<file path="src/rtl/paint_pkg.sv">
// Shared definitions for the paint-tool blocks.
//   - state_t      : cursor drawer FSM states
//   - BLINK_W      : width of blink cycle counts
//   - DEF_BLINK_*  : default blink phase lengths, shared by paint blocks
//   - DEF_COLOR_*  : default ON/OFF pixel values
package paint_pkg;

  typedef enum logic [1:0] {
    IDLE = 2'd0,
    EMIT = 2'd1,
    DONE = 2'd2
  } state_t;

  localparam int BLINK_W = 24;

  localparam logic [BLINK_W-1:0] DEF_BLINK_ON_CYC  = 24'd6000000;
  localparam logic [BLINK_W-1:0] DEF_BLINK_OFF_CYC = 24'd6000000;

  localparam logic [7:0] DEF_COLOR_ON  = 8'hFF;
  localparam logic [7:0] DEF_COLOR_OFF = 8'h00;

endpackage

</file>
<file path="src/rtl/blink_timer.sv">
// Free-running blink phase generator.
//   clk      : system clock
//   rst      : asynchronous active-low reset (phase ON, count 0)
//   phase_on : 1 for ON_CYC cycles, then 0 for OFF_CYC cycles, repeating
module blink_timer
  import paint_pkg::*;
#(
  parameter logic [BLINK_W-1:0] ON_CYC  = DEF_BLINK_ON_CYC,
  parameter logic [BLINK_W-1:0] OFF_CYC = DEF_BLINK_OFF_CYC
) (
  input  logic clk,
  input  logic rst,
  output logic phase_on
);

  logic [BLINK_W-1:0] cnt;
  logic               phase_end;

  // The count restarts at each phase boundary, so it measures cycles
  // spent in the current phase.
  assign phase_end = phase_on ? (cnt == ON_CYC - 1'b1) : (cnt == OFF_CYC - 1'b1);

  always_ff @(posedge clk or negedge rst) begin
    if (!rst) begin
      cnt      <= '0;
      phase_on <= 1'b1;
    end else if (phase_end) begin
      cnt      <= '0;
      phase_on <= ~phase_on;
    end else begin
      cnt <= cnt + 1'b1;
    end
  end

endmodule

</file>
<file path="src/rtl/draw_cursor_sized.sv">
// Draws an N x N square cursor into a framebuffer write port.
//   clk, rst          : clock, asynchronous active-low reset
//   init              : start request, accepted in IDLE only
//   in_x, in_y        : top-left anchor of the cursor
//   size              : side length (0 -> 1, above SIZE_MAX -> SIZE_MAX)
//   blink_en          : 1 = colour follows blink phase, 0 = always COLOR_ON
//   wr_ready          : framebuffer accepts the current pixel
//   out_x, out_y      : pixel coordinate being written
//   px_data           : pixel value being written
//   paint             : write valid
//   busy              : high from the cycle after accept through DONE
//   cursor_done       : one-cycle completion pulse
//
// Write handshake: a pixel transfers on a cycle where paint and wr_ready are
// both 1; while paint is 1 and wr_ready is 0, out_x/out_y/px_data are held.
// Pixels falling off the grid are skipped with one paint=0 cycle each.
module draw_cursor_sized
  import paint_pkg::*;
#(
  parameter int                 COORD_W       = 6,
  parameter int                 PX_W          = 8,
  parameter int                 SIZE_MAX      = 4,
  parameter int                 SIZE_W        = 3,
  parameter logic [BLINK_W-1:0] BLINK_ON_CYC  = DEF_BLINK_ON_CYC,
  parameter logic [BLINK_W-1:0] BLINK_OFF_CYC = DEF_BLINK_OFF_CYC,
  parameter logic [PX_W-1:0]    COLOR_ON      = PX_W'(DEF_COLOR_ON),
  parameter logic [PX_W-1:0]    COLOR_OFF     = PX_W'(DEF_COLOR_OFF)
) (
  input  logic               clk,
  input  logic               rst,
  input  logic               init,
  input  logic [COORD_W-1:0] in_x,
  input  logic [COORD_W-1:0] in_y,
  input  logic [SIZE_W-1:0]  size,
  input  logic               blink_en,
  input  logic               wr_ready,
  output logic [COORD_W-1:0] out_x,
  output logic [COORD_W-1:0] out_y,
  output logic [PX_W-1:0]    px_data,
  output logic               paint,
  output logic               busy,
  output logic               cursor_done
);

  localparam logic [SIZE_W-1:0] N_MAX = SIZE_W'(SIZE_MAX);

  state_t              state, state_nx;
  logic [COORD_W-1:0]  x0, y0;
  logic [SIZE_W-1:0]   n, dx, dy, size_eff;
  logic [PX_W-1:0]     color;
  logic                phase_on;
  logic [COORD_W:0]    sum_x, sum_y;
  logic                clipped, last_px, advance, accept;

  blink_timer #(
    .ON_CYC (BLINK_ON_CYC),
    .OFF_CYC(BLINK_OFF_CYC)
  ) u_blink (
    .clk     (clk),
    .rst     (rst),
    .phase_on(phase_on)
  );

  always_comb begin
    size_eff = size;
    if (size == '0)        size_eff = SIZE_W'(1);
    else if (size > N_MAX) size_eff = N_MAX;
  end

  // One extra bit so a pixel past the right/bottom edge shows up as a carry.
  assign sum_x   = {1'b0, x0} + (COORD_W+1)'(dx);
  assign sum_y   = {1'b0, y0} + (COORD_W+1)'(dy);
  assign clipped = sum_x[COORD_W] | sum_y[COORD_W];
  assign last_px = (dx == n - 1'b1) && (dy == n - 1'b1);
  assign accept  = (state == IDLE) && init;

  always_ff @(posedge clk or negedge rst) begin
    if (!rst) state <= IDLE;
    else      state <= state_nx;
  end

  always_comb begin
    state_nx    = state;
    advance     = 1'b0;
    paint       = 1'b0;
    out_x       = '0;
    out_y       = '0;
    px_data     = '0;
    busy        = 1'b0;
    cursor_done = 1'b0;
    unique case (state)
      IDLE: begin
        if (init) state_nx = EMIT;
      end
      EMIT: begin
        busy = 1'b1;
        if (clipped) begin
          advance = 1'b1;
        end else begin
          paint   = 1'b1;
          out_x   = sum_x[COORD_W-1:0];
          out_y   = sum_y[COORD_W-1:0];
          px_data = color;
          advance = wr_ready;
        end
        if (advance && last_px) state_nx = DONE;
      end
      DONE: begin
        busy        = 1'b1;
        cursor_done = 1'b1;
        state_nx    = IDLE;
      end
      default: state_nx = IDLE;
    endcase
  end

  // Draw context is captured once at accept; later input changes are ignored.
  always_ff @(posedge clk or negedge rst) begin
    if (!rst) begin
      x0    <= '0;
      y0    <= '0;
      n     <= '0;
      color <= '0;
      dx    <= '0;
      dy    <= '0;
    end else if (accept) begin
      x0    <= in_x;
      y0    <= in_y;
      n     <= size_eff;
      color <= (blink_en && !phase_on) ? COLOR_OFF : COLOR_ON;
      dx    <= '0;
      dy    <= '0;
    end else if (advance) begin
      if (dx == n - 1'b1) begin
        dx <= '0;
        dy <= dy + 1'b1;
      end else begin
        dx <= dx + 1'b1;
      end
    end
  end

endmodule

</file>
<file path="config.mk">
export PLATFORM = asap7
export DESIGN_NAME = draw_cursor_sized
export DESIGN_NICKNAME = d
export VERILOG_FILES = /design/src/rtl/paint_pkg.sv /design/src/rtl/blink_timer.sv /design/src/rtl/draw_cursor_sized.sv
export SDC_FILE = /design/constraint.sdc
export NUM_CORES = 1
export LEC_CHECK = 0
export ABC_CLOCK_PERIOD_IN_PS = 780
export BUFFER_PORTS_ARGS = -buffer_cell BUFx4_ASAP7_75t_R
export CORE_ASPECT_RATIO = 0.7
export CORE_MARGIN = 1
export CORE_UTILIZATION = 45
export CORNER = TC
export DETAILED_ROUTE_END_ITERATION = 8
export HOLD_SLACK_MARGIN = 12.0
export PLACE_DENSITY = 0.66
export SLEW_MARGIN = 40
export SYNTH_ARGS = -nofsm -noshare
export SYNTH_HDL_FRONTEND = slang
export SYNTH_SLANG_ARGS = --single-unit
</file>
<file path="constraint.sdc">
# times in ps, capacitances in fF
create_clock -name clk -period 780 [get_ports clk]
set_clock_uncertainty 20 [all_clocks]
set_input_delay 195 -clock clk [delete_from_list [all_inputs] [get_ports clk]]
set_output_delay 195 -clock clk [all_outputs]
set_load 5 [all_outputs]
</file>
==> results.py, run 1 <==
metrics = {
    "sta": {
        "worst_slew_pin_slew_ps": 133,
        "hold_viol": 0,
        "max_freq_ghz": 1.56,
        "holdWs_ps": 37.1,
        "max_slew_margin": 0.585,
        "rsz0062_at_grt": "no",
        "slew_violations": 0,
        "final.setup.tns_ps": 0,
        "finalSetupViolations": 0,
        "period_share": 0.819,
        "fin_crit_ps": 639,
    },
    "cts": {
        "postCtsHoldBufs": 0,
        "htreeDepth": 2,
        "post-cts-setup-buffers": 0,
        "clkTransAtPathRegs_ps": 28,
        "cts_made_buffers": 5,
        "cts_tree": "done",
        "cts-root-buf": "BUFx4",
        "clk_latency_ps": 59,
        "cts.sink_count": 49,
        "clk_path_buf_depth": 2,
        "ctsResizeCount": 0,
    },
    "die": {
        "floorplan.initialDensity": 0.464,
        "dieArea_um2": 136,
        "coreArea_um2": 89.6,
        "pin_count": 43,
        "die_w_um": 13.5,
        "rows": 29,
        "dieHeight_um": 10.0,
    },
    "grt": {
        "grt.total_usage": 0.0697,
        "grt_pass1_vias": 2550,
        "grt_overflow_total": 0,
        "grt_pass1_wl_um": 1200,
        "grt_start_max_net_pins": 50,
    },
    "layout": {
        "final_cell_mix": "49 x DFFASRHQNx1, 49 x TIEHIx1, 47 x BUFx4, 24 x AND2x2, 23 x INVx1",
        "regArea_um2": 18.6,
        "areaGrowthSynthToFinish_pct": 18.5,
        "nets": 382,
        "final_util": 0.550,
        "drive_gt1_frac": 0.353,
        "multi_input_area_um2": 20.7,
        "fillers": 479,
        "n_antenna_cell": 0,
    },
    "pwr": {
        "clock_power_share": 0.108,
        "power.density_nw_per_um2": 7880,
        "p_sw_frac": 0.436,
        "p_leak_uw": 0.0348,
        "switchingPower_uw": 169,
        "combPwrFrac": 0.618,
        "pwr-share-seq": 0.274,
        "p_total_uw": 389,
        "intPower_uw": 219,
        "vdd_drop_max_mv": 1.63,
    },
    "route": {
        "num_vias": 2741,
        "ant_nets": 0,
        "drtPass1Iterations": 3,
        "drcViolationCount": 0,
        "vias_per_cell": 6.56,
        "drt-total-wl_um": 727,
        "drt-wirelength-per-cell_um": 1.74,
        "drt-initial-drc-count": 50,
    },
    "synthesis": {
        "ys_ff_latch": 49,
        "synthFlopType": "DFFASRHQNx1",
        "async_flop_share": 1.00,
        "synth_area_um2": 41.6,
        "synth_seq_area_share": 0.446,
        "avgSynthCellArea_um2": 0.149,
        "yosys_warnings": 1,
        "synthDistinctLibCells": 31,
        "synth_cells": 279,
    },
    "worst_setup_path": {
        "cp_slowest_stage_delay_ps": 89,
        "cp-end-kind": "output pin",
        "crit_slowest_cell": "DFFASRHQNx1",
        "cp-start-kind": "flop",
        "worstPathCellList": "OR2x2 -> FAx1 -> INVx1 -> AO211x2 -> AND4x1 -> AND2x2 -> BUFx4",
        "path_class": "reg2out",
        "critPathRequiredTime_ps": 565,
        "cp_num_buf_inv": 2,
        "cpLargestDelayFamily": "simple AND/OR/NAND/NOR gates",
        "critPathMaxFanout": 14,
        "cp.arrival_ps": 424,
    },
    "placement": {
        "numPortBuffers": 42,
        "place.gp.congestion": 0.548,
        "dp_hpwl_um": 539,
    },
    "job": {
        "maxCapViolCount": 0,
    },
    "outcome": {
        "status": "finished clean",
    },
    "hold_path": {
        "min_path_type": "reg2reg",
    },
}
final cells by class:
cell class / count / area share
Inverter: 23 / 0.0204
Tap cell: 58 / 0.0343
Timing Repair Buffer: 43 / 0.0887
Tie cell: 49 / 0.0435
Clock buffer: 6 / 0.0139
Multi-Input combinational cell: 188 / 0.419
Clock inverter: 2 / 0.00325
Sequential cell: 49 / 0.377
registers in the layout, indices dropped and copies added (netlist names):
name              count
n                     3
x0                    6
state                 2
color                 1
u_blink.cnt          24
dx                    3
dy                    3
u_blink.phase_on      1
y0                    6
per-stage QoR:
step	instances	setup WS, ps	instance area (um2)
6_report	418	141	49.3
5_1_grt	418	122	49.3
4_1_cts	418	138	49.3
3_5_place_dp	410	207	48.5
3_3_place_gp	410	214	48.5
2_1_floorplan	327	217	43.7
Yosys cell counts, types with 3 or more instances:
cell type,n,share of area
OR4x1,5,0.012
AND4x1,3,0.0074
OA21x2,3,0.0074
NOR2x1,17,0.036
AND3x1,13,0.027
AO21x1,16,0.034
XNOR2x2,8,0.031
OR2x2,13,0.027
BUFx2,17,0.030
OA211x2,3,0.0084
DFFASRHQNx1,49,0.45
NAND2x1,6,0.013
OR5x1,5,0.014
FAx1,3,0.015
XOR2x2,19,0.073
AND2x2,24,0.050
OR3x1,19,0.040
INVx1,23,0.024
OAI21x1,13,0.036
AOI21x1,6,0.017
per-layer routing:
| layer | track usage | wire (um) | share of wire | up-vias |
|---|---|---|---|---|
| M2 | 0.184 | 346 | 0.48 | 1566 |
| M4 | 0.0217 | 52 | 0.072 | 19 |
| M6 | 0 | 0 | 0 | 0 |
| M5 | 0.0193 | 18 | 0.025 | 0 |
| M3 | 0.118 | 309 | 0.43 | 125 |
| M1 | - | - | - | 1031 |
| M7 | 0 | 0 | 0 | - |
worst paths after layout:
kind | end | from | slack [ps] | cells after the start
max reg2reg | u_blink.cnt[23]$_DFF_PN0_ | u_blink.cnt[0]$_DFF_PN0_ | 378 | 5
min reg2reg | color[6]$_DFFE_PN0P_ | color[6]$_DFFE_PN0P_ | 37 | 1
min in group asynchronous | u_blink.cnt[0]$_DFF_PN0_ | rst | 130 | 1
max in group asynchronous | u_blink.phase_on$_DFFE_PN1P_ | rst | 535 | 1
max | px_data[0] | dy[0]$_DFFE_PN0P_ | 141 | 7
min | color[6]$_DFFE_PN0P_ | color[6]$_DFFE_PN0P_ | 37 | 1
power by group through the flow:
stage / Sequential [uW] / Clock [uW] / Combinational (uW)
floorplan: 101 / 0 / 194
global placement: 108 / 0 / 239
detailed placement: 108 / 0 / 241
CTS: 107 / 42.7 / 241
global route: 108 / 44.7 / 250
finish: 107 / 42.0 / 240
cells by family (layout without fill, tap and decap cells):
| logic type | count (synthesis) | after routing | share of synthesized area |
|---|---|---|---|
| AOI/OAI and AO/OA | 50 | 50 | 0.141 |
| adders and majority gates | 3 | 3 | 0.0147 |
| and+or+nand+nor | 108 | 108 | 0.237 |
| xor gates and xnor gates | 27 | 27 | 0.104 |
| buffers and inverters | 41 | 74 | 0.0560 |
| DFF | 49 | 49 | 0.446 |
| other | 1 | 49 | 0.00105 |
worst register-to-register path: stages, from the launching register on:
cell         delay [ps]
DFFASRHQNx1          82
OR5x1                68
OR5x1                80
OR3x2                61
OR3x1                39
XOR2x2               36
Note: power is estimated with default switching activity, not from simulation.
==> run 2, diff against run 1 <==
--- a/config.mk
+++ b/config.mk
@@ -5,7 +5,7 @@
 export SDC_FILE = /design/constraint.sdc
 export NUM_CORES = 1
 export LEC_CHECK = 0
-export ABC_CLOCK_PERIOD_IN_PS = 780
+export ABC_CLOCK_PERIOD_IN_PS = 588
 export BUFFER_PORTS_ARGS = -buffer_cell BUFx4_ASAP7_75t_R
 export CORE_ASPECT_RATIO = 0.7
 export CORE_MARGIN = 1
==> constraint.sdc (replaced) <==
# times in ps, capacitances in fF
create_clock -name clk -period 588 [get_ports clk]
set_clock_uncertainty 20 [all_clocks]
set_input_delay 147 -clock clk [delete_from_list [all_inputs] [get_ports clk]]
set_output_delay 147 -clock clk [all_outputs]
set_load 5 [all_outputs]
==> run 2 against run 1 <==
Compared with the run above: sequential cell count stayed put; power is 33% higher; cell count stayed put; critical endpoint unchanged; largest cell class unchanged; highest routed layer unchanged.
==> results.py, run 2 (synthesis gave the netlist of run 1 again) <==
metrics = {
    "cts": {
        "cts_tree": "done",
        "cts.sink_count": 49,
        "postCtsHoldBufs": 0,
        "clkTransAtPathRegs_ps": 26,
        "cts_made_buffers": 5,
        "htreeDepth": 2,
        "clk_latency_ps": 57,
        "clk_path_buf_depth": 2,
        "post-cts-setup-buffers": 0,
        "ctsResizeCount": 0,
        "cts-root-buf": "BUFx4",
    },
    "route": {
        "num_vias": 2716,
        "drt-total-wl_um": 708,
        "drtPass1Iterations": 2,
        "drcViolationCount": 0,
        "drt-wirelength-per-cell_um": 1.69,
        "vias_per_cell": 6.50,
        "ant_nets": 0,
        "drt-initial-drc-count": 57,
    },
    "sta": {
        "slew_violations": 0,
        "finalSetupViolations": 0,
        "worst_slew_pin_slew_ps": 170,
        "final.setup.tns_ps": 0,
        "fin_crit_ps": 571,
        "period_share": 0.971,
        "hold_viol": 0,
        "max_freq_ghz": 1.75,
        "rsz0062_at_grt": "no",
        "max_slew_margin": 0.467,
    },
    "pwr": {
        "p_leak_uw": 0.0349,
        "clock_power_share": 0.104,
        "intPower_uw": 293,
        "pwr-share-seq": 0.269,
        "combPwrFrac": 0.626,
        "power.density_nw_per_um2": 10400,
        "p_sw_frac": 0.432,
        "vdd_drop_max_mv": 2.34,
        "switchingPower_uw": 222,
    },
    "worst_setup_path": {
        "cp.arrival_ps": 404,
        "cp-end-kind": "output pin",
        "critPathMaxFanout": 14,
        "r2r_setup_slack_ps": 193,
        "path_class": "reg2out",
        "critPathRequiredTime_ps": 421,
        "cp-start-kind": "flop",
    },
    "hold_path": {
        "min_path_type": "reg2reg",
    },
    "layout": {
        "largest_register": "u_blink.cnt",
        "drive_gt1_frac": 0.353,
        "areaGrowthSynthToFinish_pct": 18.5,
        "largest_register_ffs": 24,
        "n_antenna_cell": 0,
        "nets": 383,
        "largest_registers": "u_blink.cnt (24), x0 (6), y0 (6)",
        "instances_no_fill": 418,
        "final_cell_mix": "49 x DFFASRHQNx1, 49 x TIEHIx1, 47 x BUFx4, 24 x AND2x2, 23 x INVx1",
    },
    "grt": {
        "grt.total_usage": 0.0671,
        "grt_pass1_wl_um": 1170,
        "grt_pass1_vias": 2479,
        "grt_start_max_net_pins": 50,
        "grt_overflow_total": 0,
    },
    "die": {
        "dieArea_um2": 136,
        "rows": 29,
        "die_w_um": 13.5,
        "pin_count": 43,
        "dieHeight_um": 10.0,
        "floorplan.initialDensity": 0.464,
        "coreArea_um2": 89.6,
    },
    "placement": {
        "place.gp.congestion": 0.547,
        "numPortBuffers": 42,
        "dp_cells": 411,
        "dp_hpwl_um": 535,
    },
    "job": {
        "maxCapViolCount": 0,
    },
    "outcome": {
        "status": "finished clean",
    },
}
[run 2: cell types whose count changed in the layout (fill, tap and decap cells not counted)]
cell    change
BUFx3       +1
BUFx8       -1
BUFx10      +1
INVx4       -1
[run 2: worst max-delay path: stages, from the launching register on]
cell and delay, ps:
DFFASRHQNx1 95, OA211x2 58, OR5x1 58, AND4x1 53, AND2x2 45, BUFx4 35
[run 2: cell type report]
class | count | area, um2
Fill cell | 507 | 40.3
Inverter | 23 | 1.01
Clock inverter | 1 | 0.0729
Clock buffer | 6 | 0.714
Tap cell | 58 | 1.69
Multi-Input combinational cell | 188 | 20.7
Sequential cell | 49 | 18.6
Timing Repair Buffer | 44 | 4.46
Tie cell | 49 | 2.14
[run 2: metrics by stage]
step                power [uW]  utilization  setup slack, ps  hold WS (ps)  area (um2)
floorplan                  392            -             72.6          36.1        43.7
global placement           463        0.542             88.7          38.1        48.6
detailed placement         465        0.542             81.0          38.2        48.6
CTS                        518        0.550             14.3          37.1        49.3
global route               534        0.550            0.523          38.9        49.3
finish                     515        0.550             16.8          37.0        49.3
[run 2: routing by layer]
metal  global-route usage  wire length, um  up-vias  share of wire
M1                      -                -     1032              -
M2                  0.175              331     1541           0.47
M3                  0.115              296      124           0.42
M4                 0.0252               62       19          0.088
M5                 0.0162               17        0          0.024
M6                      0                0        0              0
M7                      0                0        -              0
[run 2: final timing paths]
kind | from | end | cells past startpoint
min in group asynchronous | rst | u_blink.cnt[0]$_DFF_PN0_ | 1
max reg2reg | u_blink.cnt[0]$_DFF_PN0_ | u_blink.cnt[23]$_DFF_PN0_ | 5
min reg2reg | color[6]$_DFFE_PN0P_ | color[6]$_DFFE_PN0P_ | 1
max | dx[1]$_DFFE_PN0P_ | px_data[0] | 5
min | color[6]$_DFFE_PN0P_ | color[6]$_DFFE_PN0P_ | 1
max in group asynchronous | rst | u_blink.phase_on$_DFFE_PN1P_ | 1
[run 2: power by group through the flow]
stage          combinational, uW  sequential (uW)  clock (uW)
2_1_floorplan                258              134           0
3_3_place_gp                 322              141           0
3_5_place_dp                 323              141           0
4_1_cts                      324              139        55.3
5_1_grt                      335              141        57.9
6_report                     322              139        53.8
==> run 3, diff against run 2 <==
--- a/config.mk
+++ b/config.mk
@@ -5,6 +5,7 @@
 export SDC_FILE = /design/constraint.sdc
 export NUM_CORES = 1
 export LEC_CHECK = 0
+export ABC_AREA = 1
 export ABC_CLOCK_PERIOD_IN_PS = 588
 export BUFFER_PORTS_ARGS = -buffer_cell BUFx4_ASAP7_75t_R
 export CORE_ASPECT_RATIO = 0.7
==> run 3 against run 2 <==
Compared with the run above: clock power about the same; final area increased by 13%; cell count increased by 17%; utilization decreased by 1.1 points; non-clock buffer count unchanged; register-to-register slack improved by 33 ps; first-iteration DRC count decreased by 12%; worst setup slack improved by 9.1 ps; area after synthesis increased by 15%; count of clock-buffer cells in the layout decreased by 1; sequential power increased by 5%; critical path type unchanged; highest routed layer unchanged.
==> results.py, run 3 <==
metrics = {
    "layout": {
        "instances_no_fill": 491,
        "areaGrowthSynthToFinish_pct": 15.8,
        "largest_register_ffs": 24,
        "nets": 451,
        "largest_register": "u_blink.cnt",
        "drive_gt1_frac": 0.291,
        "n_antenna_cell": 0,
        "largest_registers": "u_blink.cnt (24), x0 (6), y0 (6)",
        "fillers": 564,
        "final_cell_mix": "49 x DFFASRHQNx1, 49 x TIEHIx1, 47 x BUFx4, 41 x INVx1, 34 x NAND2x1",
    },
    "placement": {
        "numPortBuffers": 42,
        "dp_cells": 482,
        "place.gp.congestion": 0.558,
        "dp_hpwl_um": 659,
        "dp_worst_setup_slack_ps": 85.2,
    },
    "sta": {
        "worst_slew_pin_slew_ps": 136,
        "max_slew_margin": 0.576,
        "finalSetupViolations": 0,
        "rsz0062_at_grt": "no",
        "hold_viol": 0,
        "fin_ws_ps": 26.0,
        "slew_violations": 0,
        "fin_crit_ps": 562,
        "final.setup.tns_ps": 0,
        "max_freq_ghz": 1.78,
        "period_share": 0.956,
    },
    "worst_setup_path": {
        "critPathRequiredTime_ps": 421,
        "cp.arrival_ps": 395,
        "path_class": "reg2out",
        "critPathMaxFanout": 8,
        "cp-end-kind": "output pin",
        "cp-start-kind": "flop",
    },
    "hold_path": {
        "min_path_type": "reg2reg",
    },
    "route": {
        "vias_per_cell": 6.19,
        "wl_m2_um": 382,
        "dr_wl_m4_um": 64,
        "ant_nets": 0,
        "num_vias": 3041,
        "dr_wl_m3_um": 362,
        "drcViolationCount": 0,
        "drt-wirelength-per-cell_um": 1.70,
        "drtPass1Iterations": 2,
        "drt-total-wl_um": 833,
        "drt-initial-drc-count": 50,
    },
    "synthesis": {
        "synth_seq_area_share": 0.387,
        "synthDistinctLibCells": 39,
        "synth.most_common_cell": "DFFASRHQNx1",
        "yosys_warnings": 1,
        "ys_ff_latch": 49,
        "synth_cells": 344,
        "yosys-top-cells-count": "49 x DFFASRHQNx1, 41 x INVx1, 34 x NAND2x1, 33 x NOR2x1, 30 x AND3x1",
        "synth_area_um2": 48.0,
        "synth_top_area_cell": "DFFASRHQNx1",
        "avgSynthCellArea_um2": 0.140,
        "synthFlopType": "DFFASRHQNx1",
        "synthTopCellsByArea": "DFFASRHQNx1 39%, NAND2x1 6.2%, NOR2x1 6.0%",
        "netlist.area_leader.share": 0.387,
        "async_flop_share": 1.00,
    },
    "die": {
        "dieHeight_um": 10.6,
        "floorplan.initialDensity": 0.466,
        "die_w_um": 14.3,
        "pin_count": 43,
        "rows": 31,
        "coreArea_um2": 103,
        "dieArea_um2": 153,
    },
    "job": {
        "maxCapViolCount": 0,
    },
    "cts": {
        "clkTransAtPathRegs_ps": 30,
        "clk_latency_ps": 60,
        "ctsResizeCount": 0,
        "htreeDepth": 2,
        "cts_made_buffers": 5,
        "cts_tree": "done",
        "postCtsHoldBufs": 0,
        "clk_path_buf_depth": 2,
        "post-cts-setup-buffers": 0,
        "cts.sink_count": 49,
        "cts-root-buf": "BUFx4",
    },
    "grt": {
        "grt_overflow_total": 0,
        "grt_start_max_net_pins": 50,
        "grt.total_usage": 0.0707,
        "grt_pass1_wl_um": 1380,
        "grt_pass1_vias": 2829,
    },
    "pwr": {
        "p_sw_frac": 0.476,
        "vdd_drop_max_mv": 2.35,
        "p_total_uw": 531,
        "clock_power_share": 0.101,
        "power.density_nw_per_um2": 9540,
        "switchingPower_uw": 252,
        "pwr-share-seq": 0.275,
        "intPower_uw": 278,
        "combPwrFrac": 0.624,
        "p_leak_uw": 0.0397,
    },
    "outcome": {
        "status": "finished clean",
    },
}
run 3: cell count changes in the layout (fill, tap and decap cells not counted), sizes merged, moves of 15 or more:
cell	delta
AND2	-15
AND3	+20
NOR2	+25
NAND2	+41
INV	+30
OR3	-20
run 3: final cells by class:
type	count	area, um2	share of cell area
tie	49	2.14	0.0385
multi-input combinational	228	25.4	0.457
tap	62	1.81	0.0325
inverter	51	2.45	0.0440
timing repair buffer	44	4.46	0.0802
sequential	49	18.6	0.334
clock buffer	5	0.510	0.00918
clock inverter	3	0.262	0.00472
run 3: final timing paths:
kind | startpoint | to | slack (ps) | cells past startpoint
worst max-delay path | y0[0]$_DFFE_PN0P_ | out_x[3] | 26 | 10
worst min-delay path | u_blink.cnt[0]$_DFF_PN0_ | u_blink.cnt[0]$_DFF_PN0_ | 37 | 0
worst max register to register | y0[0]$_DFFE_PN0P_ | dy[2]$_DFFE_PN0P_ | 225 | 10
worst min register to register | u_blink.cnt[0]$_DFF_PN0_ | u_blink.cnt[0]$_DFF_PN0_ | 37 | 0
max in group asynchronous | rst | u_blink.phase_on$_DFFE_PN1P_ | 399 | 1
min in group asynchronous | rst | n[1]$_DFFE_PN0P_ | 83 | 1
run 3: critical path: stages (launching register included):
cell and delay (ps):
DFFASRHQNx1 75, OR2x2 35, FAx1 48, NAND2x1 25, NAND2x1 19, NAND2x1 13
OAI21x1 17, NOR2x2 28, OA21x2 25, OA21x2 16, BUFx4 30
run 3: kinds of logic after synthesis:
group,after synthesis,share of synthesized area
AND/OR/NAND/NOR,151,0.324
other,1,0.000910
flip-flops,49,0.387
adder cells (fa/ha/maj),3,0.0127
XOR/XNOR,22,0.0744
buffers and inverters,66,0.0838
AO/OA/AOI/OAI,52,0.117
run 3: power groups by stage:
| stage | combinational [uW] | clock (uW) | sequential, uW |
|---|---|---|---|
| 2_1_floorplan | 280 | 0 | 134 |
| 3_3_place_gp | 328 | 0 | 149 |
| 3_5_place_dp | 331 | 0 | 150 |
| 4_1_cts | 331 | 54.6 | 148 |
| 5_1_grt | 345 | 57.4 | 148 |
| 6_report | 331 | 53.6 | 146 |
run 3: through the flow:
| stage | instance area, um2 | util | hold slack (ps) |
|---|---|---|---|
| final | 55.6 | 0.540 | 36.8 |
| after global placement | 54.7 | 0.531 | 36.3 |
| after global routing | 55.6 | 0.540 | 37.1 |
| after CTS | 55.5 | 0.539 | 37.2 |
| after floorplan | 50.1 | - | 34.2 |
| after detailed placement | 54.7 | 0.531 | 35.9 |
run 3: per-layer routing:
layer / part of all wire / GRT usage / vias to the layer above
M5: 0.029 / 0.0182 / 0
M7: 0 / 0 / -
M2: 0.46 / 0.182 / 1693
M1: - / - / 1190
M6: 0 / 0 / 0
M3: 0.43 / 0.125 / 132
M4: 0.077 / 0.0209 / 26
